==> config.mk <==
export PLATFORM = asap7
export DESIGN_NAME = alu_result_buffer
export DESIGN_NICKNAME = d
export VERILOG_FILES = /design/src/rtl/alu_result_buffer.sv
export SDC_FILE = /design/constraint.sdc
export NUM_CORES = 1
export LEC_CHECK = 0
export ABC_AREA = 1
export BUFFER_PORTS_ARGS = -buffer_cell BUFx2_ASAP7_75t_R
export CORE_MARGIN = 1.5
export CORE_UTILIZATION = 40
export CORNER = WC
export CTS_BUF_LIST = BUFx4_ASAP7_75t_R
export DETAILED_ROUTE_END_ITERATION = 6
export MAX_ROUTING_LAYER = M5
export PLACE_DENSITY_LB_ADDON = 0.3
export SYNTH_ARGS = -nofsm -noshare
export SYNTH_HDL_FRONTEND = slang
export SYNTH_SLANG_ARGS = --single-unit
export TNS_END_PERCENT = 20
==> constraint.sdc <==
# times in ps, capacitances in fF
create_clock -name clk -period 710 [get_ports clk]
set_input_delay 71 -clock clk [delete_from_list [all_inputs] [get_ports clk]]
set_output_delay 71 -clock clk [all_outputs]
set_load 1 [all_outputs]
==> src/rtl/alu_result_buffer.sv <==
// Result FIFO behind the combinational ALU: captures {op, y} plus zero/neg status
// (and parity when ALU_RESBUF_PARITY_EN is defined) and serves them first-word fall-through.
module alu_result_buffer #(
  parameter int WIDTH = 32,
  parameter int OPW   = 3,
  parameter int DEPTH = 4
) (
  input  logic                       clk,
  input  logic                       rst,
  input  logic                       in_valid,
  output logic                       in_ready,
  input  logic [OPW-1:0]             in_op,
  input  logic [WIDTH-1:0]           in_y,
  output logic                       out_valid,
  input  logic                       out_ready,
  output logic [OPW-1:0]             out_op,
  output logic [WIDTH-1:0]           out_y,
  output logic                       out_zero,
  output logic                       out_neg,
  output logic                       out_parity,
  output logic [$clog2(DEPTH):0]     count
);

  localparam int AW = $clog2(DEPTH);
  localparam int CW = AW + 1;

  logic [OPW-1:0]   mem_op [DEPTH];
  logic [WIDTH-1:0] mem_y  [DEPTH];
  logic [DEPTH-1:0] mem_zero;
  logic [DEPTH-1:0] mem_neg;
  logic [AW-1:0]    wr_ptr;
  logic [AW-1:0]    rd_ptr;
  logic             push;
  logic             pop;

  // Handshake depends on count alone, never on the partner's valid/ready.
  assign in_ready  = (count != CW'(DEPTH));
  assign out_valid = (count != '0);
  assign push      = in_valid && in_ready;
  assign pop       = out_valid && out_ready;

  always_ff @(posedge clk or posedge rst) begin
    if (rst) begin
      for (int unsigned i = 0; i < DEPTH; i++) begin
        mem_op[i] <= '0;
        mem_y[i]  <= '0;
      end
      mem_zero <= '0;
      mem_neg  <= '0;
    end else if (push) begin
      mem_op[wr_ptr]   <= in_op;
      mem_y[wr_ptr]    <= in_y;
      mem_zero[wr_ptr] <= (in_y == '0);
      mem_neg[wr_ptr]  <= in_y[WIDTH-1];
    end
  end

  always_ff @(posedge clk or posedge rst) begin
    if (rst) begin
      wr_ptr <= '0;
      rd_ptr <= '0;
      count  <= '0;
    end else begin
      if (push) wr_ptr <= wr_ptr + AW'(1);
      if (pop)  rd_ptr <= rd_ptr + AW'(1);
      case ({push, pop})
        2'b10:   count <= count + CW'(1);
        2'b01:   count <= count - CW'(1);
        default: count <= count;
      endcase
    end
  end

  assign out_op   = mem_op[rd_ptr];
  assign out_y    = mem_y[rd_ptr];
  assign out_zero = mem_zero[rd_ptr];
  assign out_neg  = mem_neg[rd_ptr];

`ifdef ALU_RESBUF_PARITY_EN
  logic [DEPTH-1:0] mem_par;

  always_ff @(posedge clk or posedge rst) begin
    if (rst)       mem_par         <= '0;
    else if (push) mem_par[wr_ptr] <= ^in_y;
  end

  assign out_parity = mem_par[rd_ptr];
`else
  assign out_parity = 1'b0;
`endif

endmodule

==> asap7_excerpts/config.mk <==
# From asap7/config.mk (excerpt)
# A value set with ?= is a default, which the design's own settings replace.
export DONT_USE_CELLS          = *x1p*_ASAP7* *xp*_ASAP7*
export DONT_USE_CELLS          += SDF* ICG*
export IO_PLACER_H             ?= M4
export IO_PLACER_V             ?= M5
export PLACE_DENSITY ?= 0.60
export MIN_ROUTING_LAYER       ?= M2
export MIN_CLK_ROUTING_LAYER   ?= M4
export MAX_ROUTING_LAYER       ?= M7
==> asap7_excerpts/tech.lef <==
# From asap7/lef/asap7_tech_1x_201209.lef (excerpt)
LAYER M1
  TYPE ROUTING ;
  DIRECTION VERTICAL ;
  PITCH 0.036 ;
  WIDTH 0.018 ;
END M1
LAYER M2
  TYPE ROUTING ;
  DIRECTION HORIZONTAL ;
  WIDTH 0.018 ;
  PITCH 0.045 0.036 ;
END M2
LAYER M3
  TYPE ROUTING ;
  DIRECTION VERTICAL ;
  PITCH 0.036 ;
  WIDTH 0.018 ;
END M3
LAYER M4
  TYPE ROUTING ;
  DIRECTION HORIZONTAL ;
  PITCH 0.048 ;
  WIDTH 0.024 ;
END M4
LAYER M5
  TYPE ROUTING ;
  DIRECTION VERTICAL ;
  PITCH 0.048 ;
  WIDTH 0.024 ;
END M5
LAYER M6
  TYPE ROUTING ;
  DIRECTION HORIZONTAL ;
  PITCH 0.064 ;
  WIDTH 0.032 ;
END M6
LAYER M7
  TYPE ROUTING ;
  DIRECTION VERTICAL ;
  PITCH 0.064 ;
  WIDTH 0.032 ;
  TYPE ROUTING ;
  DIRECTION VERTICAL ;
END M7
# From asap7/lef/asap7sc7p5t_28_R_1x_220121a.lef (excerpt)
SITE asap7sc7p5t
  CLASS CORE ;
  SIZE 0.054 BY 0.270 ;
END asap7sc7p5t
==> asap7_excerpts/setRC.tcl <==
# From asap7/setRC.tcl (excerpt)
# Resistance in kohm and capacitance in fF, per um of wire. Final timing uses extracted values instead.
set_layer_rc -layer M2 -resistance 4.62311E-02 -capacitance 1.84542E-01
set_layer_rc -layer M3 -resistance 3.63251E-02 -capacitance 1.53955E-01
set_layer_rc -layer M4 -resistance 2.03083E-02 -capacitance 1.89434E-01
set_layer_rc -layer M5 -resistance 1.93005E-02 -capacitance 1.71593E-01
set_layer_rc -layer M6 -resistance 1.18619E-02 -capacitance 1.76146E-01
set_layer_rc -layer M7 -resistance 1.25311E-02 -capacitance 1.47030E-01
set_wire_rc -signal -resistance 3.23151E-02 -capacitance 1.73323E-01
set_wire_rc -clock -resistance 5.13971E-02 -capacitance 1.44549E-01
==> asap7_excerpts/cells.lib <==
/* Excerpt of the cell library that the flow read, with its values unchanged. It holds, for a
   selection of cell families, the type with the most total area after synthesis of the first run.
   It also covers part of the worst setup path after synthesis of the first run. Some of that path's
   arcs have their delay table, with only the index points near the path's slews and loads. Of an
   arc's conditions, only those that set its delay on the path are kept. Units and nominal
   conditions, the same in each file, are given once. Other cells, attributes and tables are
   omitted. */
/* asap7/lib/NLDM/asap7sc7p5t_AO_RVT_SS_nldm_211120.lib.gz */
library (asap7sc7p5t_AO_RVT_SS_nldm_211120) {
  delay_model : table_lookup;
  capacitive_load_unit (1,ff);
  leakage_power_unit : "1pW";
  time_unit : "1ps";
  voltage_unit : "1V";
  nom_temperature : 100;
  nom_voltage : 0.63;
  operating_conditions (PVT_0P63V_100C) {
    process : 1;
    temperature : 100;
    voltage : 0.63;
  }
  lu_table_template (delay_template_7x7_x1) {
    variable_1 : input_net_transition;
    variable_2 : total_output_net_capacitance;
  }
  cell (AO21x1_ASAP7_75t_R) {
    area : 0.08748;
    leakage_power () {
      value : 1595.57;
    }
    pin (Y) {
      direction : output;
      function : "(A1 * A2) + (B)";
    }
    pin (A1) {
      direction : input;
      capacitance : 0.514506;
      rise_capacitance : 0.514506;
      fall_capacitance : 0.50706;
    }
    pin (A2) {
      direction : input;
      capacitance : 0.528252;
      rise_capacitance : 0.528014;
      fall_capacitance : 0.528252;
    }
    pin (B) {
      direction : input;
      capacitance : 0.529141;
      rise_capacitance : 0.525341;
      fall_capacitance : 0.529141;
    }
  }
  cell (AOI21x1_ASAP7_75t_R) {
    area : 0.11664;
    pin (Y) {
      direction : output;
      function : "(!A1 * !B) + (!A2 * !B)";
      timing () {
        related_pin : "B";
        timing_sense : negative_unate;
        timing_type : combinational;
        when : "(A1 * !A2)";
        cell_rise (delay_template_7x7_x1) {
          index_1 ("10, 20, 40");
          index_2 ("0.36, 0.72");
          values ( \
            "14.0341, 16.4854", \
            "17.0664, 19.4792", \
            "21.4104, 24.5949" \
          );
        }
      }
    }
    pin (A1) {
      direction : input;
      capacitance : 1.02945;
      rise_capacitance : 1.02081;
      fall_capacitance : 1.02945;
    }
    pin (A2) {
      direction : input;
      capacitance : 0.885352;
      rise_capacitance : 0.885352;
      fall_capacitance : 0.883103;
    }
    pin (B) {
      direction : input;
      capacitance : 1.06635;
      rise_capacitance : 1.06635;
      fall_capacitance : 1.06424;
    }
  }
}
/* asap7/lib/NLDM/asap7sc7p5t_INVBUF_RVT_SS_nldm_220122.lib.gz */
library (asap7sc7p5t_INVBUF_RVT_SS_nldm_211120) {
  lu_table_template (delay_template_7x7_x1) {
    variable_1 : input_net_transition;
    variable_2 : total_output_net_capacitance;
  }
  cell (BUFx2_ASAP7_75t_R) {
    area : 0.0729;
    leakage_power () {
      value : 1885.9;
    }
    pin (Y) {
      direction : output;
      function : "A";
    }
    pin (A) {
      direction : input;
      capacitance : 0.5065;
      rise_capacitance : 0.5065;
      fall_capacitance : 0.506375;
    }
  }
  cell (BUFx3_ASAP7_75t_R) {
    area : 0.08748;
    pin (Y) {
      direction : output;
      function : "A";
      timing () {
        related_pin : "A";
        timing_sense : positive_unate;
        timing_type : combinational;
        cell_rise (delay_template_7x7_x1) {
          index_1 ("40, 80, 160");
          index_2 ("2.88, 5.76, 11.52, 23.04");
          values ( \
            "37.6256, 44.2903, 56.9299, 81.7746", \
            "47.4832, 54.324, 67.0602, 91.8163", \
            "61.3566, 68.4197, 81.1013, 105.991" \
          );
        }
      }
    }
    pin (A) {
      direction : input;
      capacitance : 0.587707;
      rise_capacitance : 0.587656;
      fall_capacitance : 0.587707;
    }
  }
}
/* asap7/lib/NLDM/asap7sc7p5t_SEQ_RVT_SS_nldm_220123.lib */
library (asap7sc7p5t_SEQ_RVT_SS_nldm_220123) {
  cell (DFFASRHQNx1_ASAP7_75t_R) {
    area : 0.37908;
    leakage_power () {
      value : 4004.39;
    }
    pin (QN) {
      direction : output;
      function : "IQN";
    }
    pin (CLK) {
      direction : input;
      capacitance : 0.433982;
      rise_capacitance : 0.433982;
      fall_capacitance : 0.433396;
    }
    pin (D) {
      direction : input;
      capacitance : 0.527811;
      rise_capacitance : 0.527811;
      fall_capacitance : 0.521693;
    }
    pin (RESETN) {
      direction : input;
      capacitance : 0.704025;
      rise_capacitance : 0.704025;
      fall_capacitance : 0.701066;
    }
    pin (SETN) {
      direction : input;
      capacitance : 1.02641;
      rise_capacitance : 1.02641;
      fall_capacitance : 1.0259;
    }
    ff (IQN,IQNN) {
      clear : "!SETN";
      clocked_on : "CLK";
      next_state : "!D";
      preset : "!RESETN";
    }
  }
}
/* asap7/lib/NLDM/asap7sc7p5t_SIMPLE_RVT_SS_nldm_211120.lib.gz */
library (asap7sc7p5t_SIMPLE_RVT_SS_nldm_211120) {
  lu_table_template (delay_template_7x7_x1) {
    variable_1 : input_net_transition;
    variable_2 : total_output_net_capacitance;
  }
  cell (NAND2x1_ASAP7_75t_R) {
    area : 0.08748;
    leakage_power () {
      value : 1019.9;
    }
    pin (Y) {
      direction : output;
      function : "(!A) + (!B)";
    }
    pin (A) {
      direction : input;
      capacitance : 0.924899;
      rise_capacitance : 0.924899;
      fall_capacitance : 0.89242;
    }
    pin (B) {
      direction : input;
      capacitance : 0.924444;
      rise_capacitance : 0.924352;
      fall_capacitance : 0.924444;
    }
  }
  cell (NAND2x2_ASAP7_75t_R) {
    area : 0.1458;
    pin (Y) {
      direction : output;
      function : "(!A) + (!B)";
      timing () {
        related_pin : "B";
        timing_sense : negative_unate;
        timing_type : combinational;
        cell_rise (delay_template_7x7_x1) {
          index_1 ("40, 80");
          index_2 ("2.88, 5.76, 11.52");
          values ( \
            "29.5775, 39.4848, 58.0699", \
            "39.5017, 52.8463, 73.075" \
          );
        }
      }
    }
    pin (A) {
      direction : input;
      capacitance : 1.79122;
      rise_capacitance : 1.79122;
      fall_capacitance : 1.73033;
    }
    pin (B) {
      direction : input;
      capacitance : 1.91095;
      rise_capacitance : 1.91095;
      fall_capacitance : 1.90864;
    }
  }
  cell (NOR2x1_ASAP7_75t_R) {
    area : 0.08748;
    leakage_power () {
      value : 1352.53;
    }
    pin (Y) {
      direction : output;
      function : "(!A * !B)";
    }
    pin (A) {
      direction : input;
      capacitance : 0.940205;
      rise_capacitance : 0.913092;
      fall_capacitance : 0.940205;
    }
    pin (B) {
      direction : input;
      capacitance : 0.955654;
      rise_capacitance : 0.955654;
      fall_capacitance : 0.953931;
    }
  }
  cell (NOR2x2_ASAP7_75t_R) {
    area : 0.1458;
    pin (Y) {
      direction : output;
      function : "(!A * !B)";
      timing () {
        related_pin : "B";
        timing_sense : negative_unate;
        timing_type : combinational;
        cell_fall (delay_template_7x7_x1) {
          index_1 ("40, 80");
          index_2 ("2.88, 5.76");
          values ( \
            "25.9905, 34.0992", \
            "35.3628, 46.5631" \
          );
        }
      }
    }
    pin (A) {
      direction : input;
      capacitance : 1.81013;
      rise_capacitance : 1.75854;
      fall_capacitance : 1.81013;
    }
    pin (B) {
      direction : input;
      capacitance : 1.92722;
      rise_capacitance : 1.92722;
      fall_capacitance : 1.9247;
    }
  }
}
Use of the excerpt's cells after synthesis of the first run.
Cells by type: DFFASRHQNx1 (count 151, total area 57.241 µm²); AO21x1 (count 251, total area 21.957 µm²); NOR2x1 (count 166, total area 14.522 µm²); AOI21x1 (count 40, total area 4.666 µm²); NAND2x1 (count 51, total area 4.461 µm²); BUFx2 (count 45, total area 3.280 µm²); BUFx3 (count 4, total area 0.350 µm²); NAND2x2 (count 1, total area 0.146 µm²); NOR2x2 (count 1, total area 0.146 µm²); other types (11) (count 38, total area 3.878 µm²); total (count 748, total area 110.648 µm²).

Worst setup path after synthesis of the first run, arc by arc. No wires, ideal clock.

Path kind: register to register. Launch clock arrival: 0.0 ps.

Arc by arc: DFFASRHQNx1 (arc CLK -> QN, transitions rise -> rise, input transition 0.0 ps, load 3.37 fF, arc delay 99.0 ps, output arrival 99.0 ps); NAND2x1 (arc B -> Y, transitions rise -> fall, input transition 68.8 ps, load 1.74 fF, arc delay 29.7 ps, output arrival 128.7 ps); OAI21x1 (arc A2 -> Y, transitions fall -> rise, input transition 34.1 ps, load 3.45 fF, arc delay 40.0 ps, output arrival 168.7 ps); BUFx3 (arc A -> Y, transitions rise -> rise, input transition 69.9 ps, load 8.26 fF, arc delay 57.3 ps, output arrival 226.0 ps); NOR2x2 (arc B -> Y, transitions rise -> fall, input transition 46.1 ps, load 3.26 fF, arc delay 28.6 ps, output arrival 254.6 ps); NAND2x2 (arc B -> Y, transitions fall -> rise, input transition 42.1 ps, load 7.20 fF, arc delay 44.9 ps, output arrival 299.4 ps); BUFx6f (arc A -> Y, transitions rise -> rise, input transition 67.4 ps, load 9.56 fF, arc delay 47.4 ps, output arrival 346.9 ps); NOR2x1 (arc B -> Y, transitions rise -> fall, input transition 30.2 ps, load 1.06 fF, arc delay 20.2 ps, output arrival 367.1 ps); AOI21x1 (arc B -> Y, transitions fall -> rise, input transition 19.3 ps, load 0.53 fF, arc delay 18.0 ps, output arrival 385.1 ps).

Arrival time: 385.1 ps. Data required time: 672.9 ps. Setup slack: 287.8 ps.

==> metrics.yaml, run 1 <==
routing:
  wl_m4_um: 188
  drt-m2-wl_um: 900
  via_count: 7448
  wl_per_cell_um: 1.914
  viasPerCell: 6.615
  wl_m3_mm: 1.009
  drtAntennaViolNets: 0
  drt_iter0_markers: 163
  drc: 0
  finalWirelength_mm: 2.155
  drt-pass1-iter-count: 2
worst_setup_path:
  crit_fanout: 40
  cpPeakStageDelay_ps: 110
  worstPathArrival_ps: 512
  startpoint_type: "flop"
  reg2reg_setup_slack_ps: 155
  worst-endpoint-required_ps: 639
  cpMostUsedCell: "AO21x1"
  crit_chain: "INVx3 -> BUFx6f -> AO21x1 -> AO21x1 -> NAND2x1 -> BUFx2"
  path_class: "flop to primary output"
  setup.worst_path.end_class: "primary output"
  critPathSlowestCell: "DFFASRHQNx1"
die:
  core_area_um2: 273.0
  chipWidth_um: 19.63
  io_pins: 82
  row_count: 61
  fp.dieH_um: 19.63
  initial_core_util_pct: 40.52
  dieArea_um2: 385.4
global_routing:
  grt_pass1_wl_mm: 3.471
  grt_pass1_vias: 6777
  grt_overflow: 0
  track_usage_pct: 8.946
  grt_max_degree: 83
clocking:
  cts_tree: "built"
  postCtsHoldBufs: 37
  cts-buffers-inserted: 17
  cts_sinks: 151
  path_clk_slew_ps: 39
  clock_latency_ps: 111
  cts_max_level: 4
  clock-root-buffer: "BUFx4"
  cts_buffer_depth: 2
  cts_setup_buffers: 0
  cts_resized: 0
yosys:
  synth_common_cells: "251 x AO21x1, 166 x NOR2x1, 151 x DFFASRHQNx1, 51 x NAND2x1, 45 x BUFx2"
  synth_most_common_cell: "AO21x1"
  syn_avg_cell_area_um2: 0.1479
  synth_cell_type_count: 20
  yosysSeqAreaShare_pct: 51.73
  syn_area_um2: 110.6
  yosysTopAreaCell: "DFFASRHQNx1"
  synth_ff_type: "DFFASRHQNx1"
  synth_top_area_share_pct: 51.73
  synth-seq-cells: 151
  synth_cells: 748
  synth_area_leaders: "DFFASRHQNx1 52%, AO21x1 20%, NOR2x1 13%"
  yosysWarnings: 1
  async_flop_share_pct: 100.0
layout:
  drive_above_1_share_pct: 17.73
  antennaDiodeCount: 0
  seq_area_um2: 57.24
  nNetsFinal: 1031
  num-fill-cells: 1491
  area_delta_synth_final_pct: 16.76
  multiInputGateArea_um2: 48.67
run_status:
  status: "complete, no violations"
power:
  power_density_nw_per_um2: 8120
  finalPower_uw: 1049
  p_leak_uw: 1.042
  vdd_drop_max_uv: 3031
timing:
  tns_ps: 0
  setup_viol: 0
  finalHoldViolations: 0
  fin_crit_sh_pct: 82.06
  rsz0062_at_grt: "false"
  final.min_clock_period_ps: 582.6
  slew_headroom_pct: 22.76
  worst_slew_pin_slew_ps: 247.2
  slew_violations: 0
  timing.fmax_mhz: 1716
  fin_skew_ps: 8.661
placed_design:
  gp_congestion: 0.5649
  hpwl_mm: 1.355
  port_buffers: 80
hold_path:
  hp-class: "input port to flop"
job:
  drv_cap: 0
==> critical path, delay by kind of cell, from the launching register on <==
kind / cells / cell delay (ps)
AOI/OAI and AO/OA: 2 / 68
DFF: 1 / 110
buffers and inverters: 3 / 193
and+or+nand+nor: 1 / 20
==> worst paths after layout <==
path,end,startpoint,cells past startpoint
worst max-delay path,out_y[31],rd_ptr[1]$_DFFE_PP0P_,6
worst min-delay path,count[2]$_DFFE_PP0P_,in_valid,4
worst max register to register,mem_y[13]$_DFFE_PP0P_,count[1]$_DFFE_PP0P_,7
worst min register to register,mem_y[1]$_DFFE_PP0P_,mem_y[1]$_DFFE_PP0P_,1
max in group asynchronous,mem_y[126]$_DFFE_PP0P_,rst,4
min in group asynchronous,mem_y[69]$_DFFE_PP0P_,rst,3
==> state kept, by name, summed over array words and instances, names as in the netlist <==
signal / flops
mem_op: 12
mem_y: 125
mem_neg: 3
wr_ptr: 2
rd_ptr: 2
count: 3
mem_zero: 4
==> layer usage <==
metal  GRT usage, %  up-vias  part of all wire, %
M2            16.72     4176                   42
M1                -     2829                    -
M5            1.710        0                  2.6
M6                -        0                    0
M4            2.146       57                  8.7
M7                -        -                    0
M3            13.14      386                   47
==> logic make-up (layout without fill, tap and decap cells) <==
logic type	Yosys count	after routing	share of synthesized area (%)
AOI/OAI and AO/OA	298	298	24.76
and+or+nand+nor	228	228	18.36
DFF	151	151	51.73
buffers and inverters	63	169	4.203
xor gates and xnor gates	6	6	0.8697
other	2	152	0.07906
==> layout by cell type (no fill, tap or decap), drive strengths merged <==
cell type / n
AOI21: 40
TIELO: 1
XOR2: 6
AO21: 251
NAND2: 52
NAND3: 3
TIEHI: 151
AND2: 3
OR2: 2
OR5: 1
BUF: 146
OAI21: 4
OA21: 3
INV: 23
DFFASRHQN: 151
NOR2: 167
==> where the power goes <==
part / total [uW] / leakage, uW / switching [uW] / internal (uW)
clock network: 112 / 0.0449 / 70.9 / 41.5
logic: 528 / 0.629 / 256 / 270
registers: 409 / 0.367 / 68.8 / 340
total: 1050 / 1.04 / 396 / 652
==> cell type report <==
class | instances | area share [%]
Sequential cell | 151 | 44.31
Multi-Input combinational cell | 532 | 37.67
Timing Repair Buffer | 128 | 7.494
Tie cell | 152 | 5.146
Tap cell | 122 | 2.754
Clock buffer | 18 | 1.422
Clock inverter | 13 | 0.7787
Inverter | 10 | 0.4288
==> per-stage QoR <==
step	worst slack, ps	std cells	utilization (%)	hold slack (ps)	area, um^2
global route	99.25	1126	47.32	6.218	129.2
detailed placement	172.2	1058	45.29	82.45	123.7
global placement	179.0	1058	45.29	82.24	123.7
finish	127.4	1126	47.32	12.25	129.2
CTS	123.3	1126	47.32	6.601	129.2
floorplan	287.8	898	-	78.01	117.2
(Power assumes the default switching activity.)
==> run 2, diff against run 1 <==
ABC_AREA = 0   (was 1)
clock period = 561 ps   (was 710 ps; I/O delays follow)
==> run 2 against run 1 <==
Worst setup slack got worse by 110 ps. Final cell count is 16% higher. Combinational power grew 61%. Largest power group unchanged. Largest cell class unchanged. Synthesized cell count rose by 19%. Clock power is 39% higher. Highest routed layer unchanged. Via count is 19% higher. Critical path type unchanged. Routed wire length increased by 25%.
==> metrics.yaml, run 2 <==
yosys:
  synth_cells: 887  # was 748
  synth-seq-cells: 151  # unchanged
  syn_avg_cell_area_um2: 0.1352  # was 0.1479 um^2
  yosysTopAreaCell: "DFFASRHQNx1"  # unchanged
  synth_common_cells: "217 x AO21x1, 155 x INVx1, 151 x DFFASRHQNx1, 146 x OA21x2, 43 x NOR2x1"  # was 251 x AO21x1, 166 x NOR2x1, 151 x DFFASRHQNx1, 51 x NAND2x1, 45 x BUFx2
  yosysWarnings: 1  # unchanged
  syn_area_um2: 120.0  # was 110.6 um^2
  synth_ff_type: "DFFASRHQNx1"  # unchanged
  synth_area_leaders: "DFFASRHQNx1 48%, AO21x1 16%, OA21x2 12%"  # was DFFASRHQNx1 52%, AO21x1 20%, NOR2x1 13%
  async_flop_share_pct: 100.0  # unchanged
  synth_most_common_cell: "AO21x1"  # unchanged
  synth_cell_type_count: 22  # was 20
  yosysSeqAreaShare_pct: 47.72  # was 51.73%
  synth_top_area_share_pct: 47.72  # was 51.73%
timing:
  slew_headroom_pct: 26.09  # was 22.76%
  worst_slew_pin_slew_ps: 236.5  # was 247.2 ps
  finalHoldViolations: 0  # unchanged
  fin_skew_ps: 8.425  # was 8.661 ps
  fin_crit_sh_pct: 97.50
  tns_ps: 0  # unchanged
  final.min_clock_period_ps: 547.0
  slew_violations: 0  # unchanged
  timing.fmax_mhz: 1828
  hold_slack_ps: 8.854  # was 12.25 ps
  setup_viol: 0  # unchanged
  rsz0062_at_grt: "true"  # was false
global_routing:
  grt_overflow: 0  # unchanged
  track_usage_pct: 10.34  # was 8.946%
  grt_max_degree: 76  # was 83
  grt_pass1_wl_mm: 4.199  # was 3.471 mm
  grt_pass1_vias: 8007  # was 6,777
worst_setup_path:
  startpoint_type: "flop"  # unchanged
  crit_fanout: 68  # was 40
  r2r-end: "mem_y[62]$_DFFE_PP0P_"  # was mem_y[13]$_DFFE_PP0P_
  regToRegStartpoint: "count[1]$_DFFE_PP0P_"  # unchanged
  path_class: "flop to primary output"  # unchanged
  reg2reg_setup_slack_ps: 71  # was 155 ps
  setup.worst_path.end_class: "primary output"  # unchanged
  crit_chain: "BUFx10 -> NAND2x1 -> OA211x2 -> AO21x1 -> BUFx2"  # was INVx3 -> BUFx6f -> AO21x1 -> AO21x1 -> NAND2x1 -> BUFx2
  worst-endpoint-required_ps: 505  # was 639 ps
  cpPeakStageDelay_ps: 107  # was 110 ps
  worstPathArrival_ps: 491  # was 512 ps
  ff2ff_path_depth: 5  # was 7
  critPathSlowestCell: "DFFASRHQNx1"  # unchanged
routing:
  drtAntennaViolNets: 0  # unchanged
  viasPerCell: 6.792  # was 6.615
  finalWirelength_mm: 2.686  # was 2.155 mm
  drc: 0  # unchanged
  via_count: 8836  # was 7,448
  wl_per_cell_um: 2.065  # was 1.914 um
  drt_iter0_markers: 242  # was 163
  drt-pass1-iter-count: 4  # was 2
layout:
  seq_area_um2: 57.24  # unchanged
  area_delta_synth_final_pct: 16.83  # was 16.76%
  multiInputGateArea_um2: 48.67  # unchanged
  final_common_cell: "AO21x1"  # unchanged
  largest_registers: "mem_y (125), mem_op (12), mem_zero (4)"  # unchanged
  drive_above_1_share_pct: 34.55  # was 17.73%
  nNetsFinal: 1201  # was 1,031
  largest_reg_flops: 125  # unchanged
  num-fill-cells: 1563  # was 1,491
  antennaDiodeCount: 0  # unchanged
  top_register: "mem_y"  # unchanged
  mostFrequentLayoutCells: "217 x AO21x1, 162 x BUFx2, 152 x INVx1"  # was 251 x AO21x1, 166 x NOR2x1, 151 x DFFASRHQNx1, 151 x TIEHIx1, 118 x BUFx2
clocking:
  clock-root-buffer: "BUFx4"  # unchanged
  cts_buffer_depth: 2  # unchanged
  cts_setup_buffers: 0  # unchanged
  cts_sinks: 151  # unchanged
  cts-buffers-inserted: 17  # unchanged
  clock_latency_ps: 115  # was 111 ps
  cts_max_level: 4  # unchanged
  cts_tree: "built"  # unchanged
  path_clk_slew_ps: 40  # was 39 ps
die:
  row_count: 63  # was 61
  initial_core_util_pct: 40.81  # was 40.52%
  core_area_um2: 293.9  # was 273.0 um^2
  io_pins: 82  # unchanged
  fp.dieH_um: 20.32  # was 19.63 um
  chipWidth_um: 20.32  # was 19.63 um
  dieArea_um2: 412.7  # was 385.4 um^2
job:
  drv_cap: 0  # unchanged
hold_path:
  hold_end: "count[2]$_DFFE_PP0P_"  # unchanged
  hold_depth: 4  # unchanged
  min_from: "out_ready"  # was in_valid
  hp-class: "input port to flop"  # unchanged
power:
  vdd_drop_max_uv: 4145  # was 3031 uV
  p_leak_uw: 1.205  # was 1.042 uW
  power_density_nw_per_um2: 10890  # was 8120 nW/um^2
  finalPower_uw: 1526  # was 1049 uW
run_status:
  status: "complete, no violations"  # unchanged
placed_design:
  hpwl_mm: 1.673  # was 1.355 mm
  port_buffers: 80  # unchanged
  gp_congestion: 0.5672  # was 0.5649
[run 2: cell types whose count changed after synthesis, moves of 6 or more]
cell,change
INVx1,+145
OA21x2,+143
NOR2x1,-123
AOI21x1,-40
OA211x2,+38
AO21x1,-34
BUFx3,+14
NAND2x1,-14
BUFx12f,+8
OR4x1,+8
XOR2x2,-6
[run 2: power by group]
part	switching (uW)	internal, uW	leakage [uW]
clock	100	55.8	0.0502
combinational	391	460	0.755
sequential	67.7	451	0.399
total	558	967	1.20
[run 2: area by class of cell]
| class | instances | share of cell area [%] |
|---|---|---|
| Inverter | 155 | 4.931 |
| Timing Repair Buffer | 176 | 9.613 |
| Clock inverter | 14 | 1.207 |
| Sequential cell | 151 | 40.84 |
| Tie cell | 152 | 4.744 |
| Multi-Input combinational cell | 509 | 34.73 |
| Clock buffer | 18 | 1.311 |
| Tap cell | 126 | 2.622 |
[run 2: how the worst max path moves through the flow]
stage | start | to | depth (start not counted)
after floorplan | rst | count[0]$_DFFE_PP0P_ | 1
after global placement | count[1]$_DFFE_PP0P_ | mem_op[4]$_DFFE_PP0P_ | 5
after detailed placement | count[1]$_DFFE_PP0P_ | mem_zero[0]$_DFFE_PP0P_ | 5
after CTS | rd_ptr[0]$_DFFE_PP0P_ | out_y[29] | 5
after global routing | rd_ptr[0]$_DFFE_PP0P_ | out_neg | 5
final | rd_ptr[0]$_DFFE_PP0P_ | out_op[0] | 5
[run 2: per-stage QoR]
step	instance area [um^2]	std cells	util (%)	setup slack (ps)
floorplan	126.5	1037	-	158.0
global placement	131.1	1194	44.59	97.90
detailed placement	131.1	1194	44.59	87.76
CTS	138.0	1272	46.93	10.19
global route	140.1	1301	47.68	-3.904
finish	140.1	1301	47.68	14.01
[run 2: layer usage]
layer / share of wire (%) / wire length [um] / track usage [%] / vias to the layer above
M2: 39 / 1057 / 18.82 / 4965
M1: - / - / - / 3309
M4: 8.7 / 233 / 1.925 / 68
M5: 2.6 / 71 / 2.051 / 0
M3: 49 / 1324 / 15.94 / 494
M7: 0 / 0 / - / -
M6: 0 / 0 / - / 0
[run 2: cell families after synthesis]
kind of cell / count (synthesis) / synth area share (%)
AOI/OAI and AO/OA: 402 / 32.09
xor gates and xnor gates: 6 / 0.8144
buffers and inverters: 225 / 11.63
DFF: 151 / 47.72
other: 2 / 0.07293
and+or+nand+nor: 101 / 7.670
[run 2: critical path: cells and delay by family, from the launching register on]
family                 cells  cell delay (ps)
AND/OR/NAND/NOR            1               26
flip-flops                 1              107
AO/OA/AOI/OAI              2               96
buffers and inverters      2               94
[run 2: timing repair]
action,in CTS,in global routing
hold buffers,46,29
gates resized for setup,1,3
endpoints found under the setup margin,3,17
pin swaps,0,2
endpoints found under the hold margin,194,96
==> run 3, diff against run 2 <==
MAX_ROUTING_LAYER = not set   (was M5)
==> run 3 against run 2 <==
Final cell count is 0.85% lower. Fmax is 2.2% higher. Power is 0.13% lower. Sequential share of layout area is 0.15 points higher. Via count is 0.52% lower. Worst hold slack worse by 0.20 ps. Final area is 0.37% lower. Die area stayed put. Sequential power hardly changed. Clock skew is 0.82 ps lower. Clock-buffer cell count is 1 lower. Combinational power is 0.5% lower. Critical endpoint is now out_y[30]. Largest cell class unchanged.
==> metrics.yaml, run 3 (synthesized netlist as in run 2, its figures left out) <==
clocking:
  clock_latency_ps: 113  # was 115 ps
  cts_tree: "built"  # unchanged
  cts_sinks: 151  # unchanged
  cts-buffers-inserted: 17  # unchanged
  clock-root-buffer: "BUFx4"  # unchanged
  path_clk_slew_ps: 41  # was 40 ps
  cts_setup_buffers: 0  # unchanged
  cts_max_level: 4  # unchanged
  cts_buffer_depth: 2  # unchanged
worst_setup_path:
  worstPathArrival_ps: 479  # was 491 ps
  regToRegStartpoint: "count[1]$_DFFE_PP0P_"  # unchanged
  path_class: "flop to primary output"  # unchanged
  startpoint_type: "flop"  # unchanged
  worstSetupStartpoint: "rd_ptr[0]$_DFFE_PP0P_"  # unchanged
  crit_fanout: 48  # was 68
  reg2reg_setup_slack_ps: 69  # was 71 ps
  worst-endpoint-required_ps: 505  # about the same
  setup.worst_path.end_class: "primary output"  # unchanged
  r2r-end: "mem_neg[2]$_DFFE_PP0P_"  # was mem_y[62]$_DFFE_PP0P_
  ff2ff_path_depth: 5  # unchanged
routing:
  drc: 0  # unchanged
  wl_m3_mm: 1.313  # was 1.324 mm
  drt-m2-wl_mm: 1.027  # was 1.057 mm
  drtAntennaViolNets: 0  # unchanged
  drt_iter0_markers: 250  # was 242
  drt-pass1-iter-count: 4  # unchanged
  viasPerCell: 6.814  # was 6.792
  finalWirelength_mm: 2.632  # was 2.686 mm
  wl_per_cell_um: 2.040  # was 2.065 um
  wl_m4_um: 230  # was 233 um
  via_count: 8790  # was 8,836
timing:
  tns_ps: 0  # unchanged
  fin_crit_sh_pct: 95.40  # was 97.50%
  final.min_clock_period_ps: 535.2  # was 547.0 ps
  fin_ws_ps: 25.78  # was 14.01 ps
  slew_violations: 0  # unchanged
  finalHoldViolations: 0  # unchanged
  slew_headroom_pct: 23.69  # was 26.09%
  setup_viol: 0  # unchanged
  fin_skew_ps: 7.600  # was 8.425 ps
  rsz0062_at_grt: "false"  # was true
  timing.fmax_mhz: 1868  # was 1828 MHz
  worst_slew_pin_slew_ps: 244.2  # was 236.5 ps
power:
  power_density_nw_per_um2: 10920  # was 10,890 nW/um^2
  share_comb_of_total_power_pct: 55.6  # was 55.8%
  p_leak_uw: 1.195  # was 1.205 uW
  p_switching_uw: 558.8  # was 558.5 uW
  p_sw_share_pct: 36.65  # was 36.59%
  p_clk_share_pct: 10.4  # was 10.2%
  power_frac_seq_pct: 34.0  # about the same
  power.internal_uw: 964.6  # was 966.8 uW
  vdd_drop_max_uv: 4402  # was 4145 uV
global_routing:
  grt_pass1_vias: 7984  # was 8,007
  track_usage_pct: 7.775  # was 10.34%
  grt_max_degree: 76  # unchanged
  grt_pass1_wl_mm: 4.117  # was 4.199 mm
  grt_overflow: 0  # unchanged
layout:
  mostFrequentLayoutCells: "217 x AO21x1, 152 x INVx1, 152 x BUFx2"  # was 217 x AO21x1, 162 x BUFx2, 152 x INVx1
  largest_reg_flops: 125  # unchanged
  area_delta_synth_final_pct: 16.40  # was 16.83%
  nNetsFinal: 1190  # was 1,201
  num-fill-cells: 1586  # was 1,563
  antennaDiodeCount: 0  # unchanged
  largest_registers: "mem_y (125), mem_op (12), mem_zero (4)"  # unchanged
  drive_above_1_share_pct: 33.93  # was 34.55%
  top_register: "mem_y"  # unchanged
  final_common_cell: "AO21x1"  # unchanged
hold_path:
  hp-class: "input port to flop"  # unchanged
  min_from: "in_y[16]"  # was out_ready
  hold_end: "mem_y[112]$_DFFE_PP0P_"  # was count[2]$_DFFE_PP0P_
  hold_depth: 3  # was 4
die:
  initial_core_util_pct: 40.81  # unchanged
  io_pins: 82  # unchanged
  row_count: 63  # unchanged
  fp.dieH_um: 20.32  # unchanged
  chipWidth_um: 20.32  # unchanged
  core_area_um2: 293.9  # unchanged
  dieArea_um2: 412.7  # unchanged
placed_design:
  pre_cts_slack_ps: 84.37  # was 87.76 ps
  gp_congestion: 0.5205  # was 0.5672
  hpwl_mm: 1.624  # was 1.673 mm
  port_buffers: 80  # unchanged
run_status:
  status: "complete, no violations"  # unchanged
job:
  drv_cap: 0  # unchanged
## run 3: changes by cell type in the layout (fill, tap and decap cells not counted)
cell	before	now
BUFx2	162	152
BUFx5	5	3
INVx6	2	4
BUFx10	1	0
BUFx4	18	17
BUFx6f	3	4
BUFx8	0	1
CKINVDCx5p33	1	2
INVx2	3	2
INVx3	3	2
## run 3: critical path, stage by stage, from the launching register on
cell	delay (ps)
DFFASRHQNx1	103
BUFx5	80
NAND2x1	28
OA211x2	58
AO21x1	35
BUFx2	32
## run 3: power by group through the flow
stage | sequential (uW) | clock [uW] | combinational [uW]
global route | 525 | 168 | 899
floorplan | 518 | 0 | 737
detailed placement | 526 | 0 | 847
CTS | 518 | 160 | 854
finish | 518 | 158 | 848
global placement | 525 | 0 | 843
## run 3: timing repair
| item | in CTS | in global routing |
|---|---|---|
| setup endpoints to repair | 0 | 24 |
| hold endpoints to repair | 193 | 80 |
| hold buffers | 40 | 25 |
| gates resized for setup | 0 | 3 |
## run 3: area by class of cell
type / count / area, um^2 / share of cell area, %
clock inverter: 15 / 2.114 / 1.514
clock buffer: 17 / 1.735 / 1.243
tap: 126 / 3.674 / 2.632
sequential: 151 / 57.24 / 41.00
inverter: 155 / 6.911 / 4.950
multi-input combinational: 509 / 48.67 / 34.86
tie: 152 / 6.648 / 4.762
timing repair buffer: 165 / 12.63 / 9.043
## run 3: layer usage
metal,vias to the layer above,global-route usage (%),part of all wire [%]
M6,0,0,0
M7,-,0,0
M3,471,16.10,50
M1,3288,-,-
M5,0,1.580,2.3
M2,4968,18.14,39
M4,63,1.991,8.7
## run 3: worst max path at each step
stage	endpoint	slack [ps]	cells past startpoint
finish	out_y[30]	26	5
global route	out_neg	6	5
CTS	out_y[18]	4	5
detailed placement	mem_y[84]$_DFFE_PP0P_	84	5
global placement	mem_neg[0]$_DFFE_PP0P_	87	5
floorplan	count[0]$_DFFE_PP0P_	158	1
## run 3: metrics by stage
| step | cells | hold WS, ps | power (uW) | util [%] | cell area [um^2] |
|---|---|---|---|---|---|
| final | 1290 | 8.653 | 1525 | 47.50 | 139.6 |
| after global placement | 1193 | 102.1 | 1368 | 44.56 | 131.0 |
| after floorplan | 1037 | 70.95 | 1255 | - | 126.5 |
| after CTS | 1265 | 0.1512 | 1532 | 46.86 | 137.7 |
| after detailed placement | 1193 | 101.3 | 1373 | 44.56 | 131.0 |
| after global routing | 1290 | 0.4586 | 1592 | 47.50 | 139.6 |
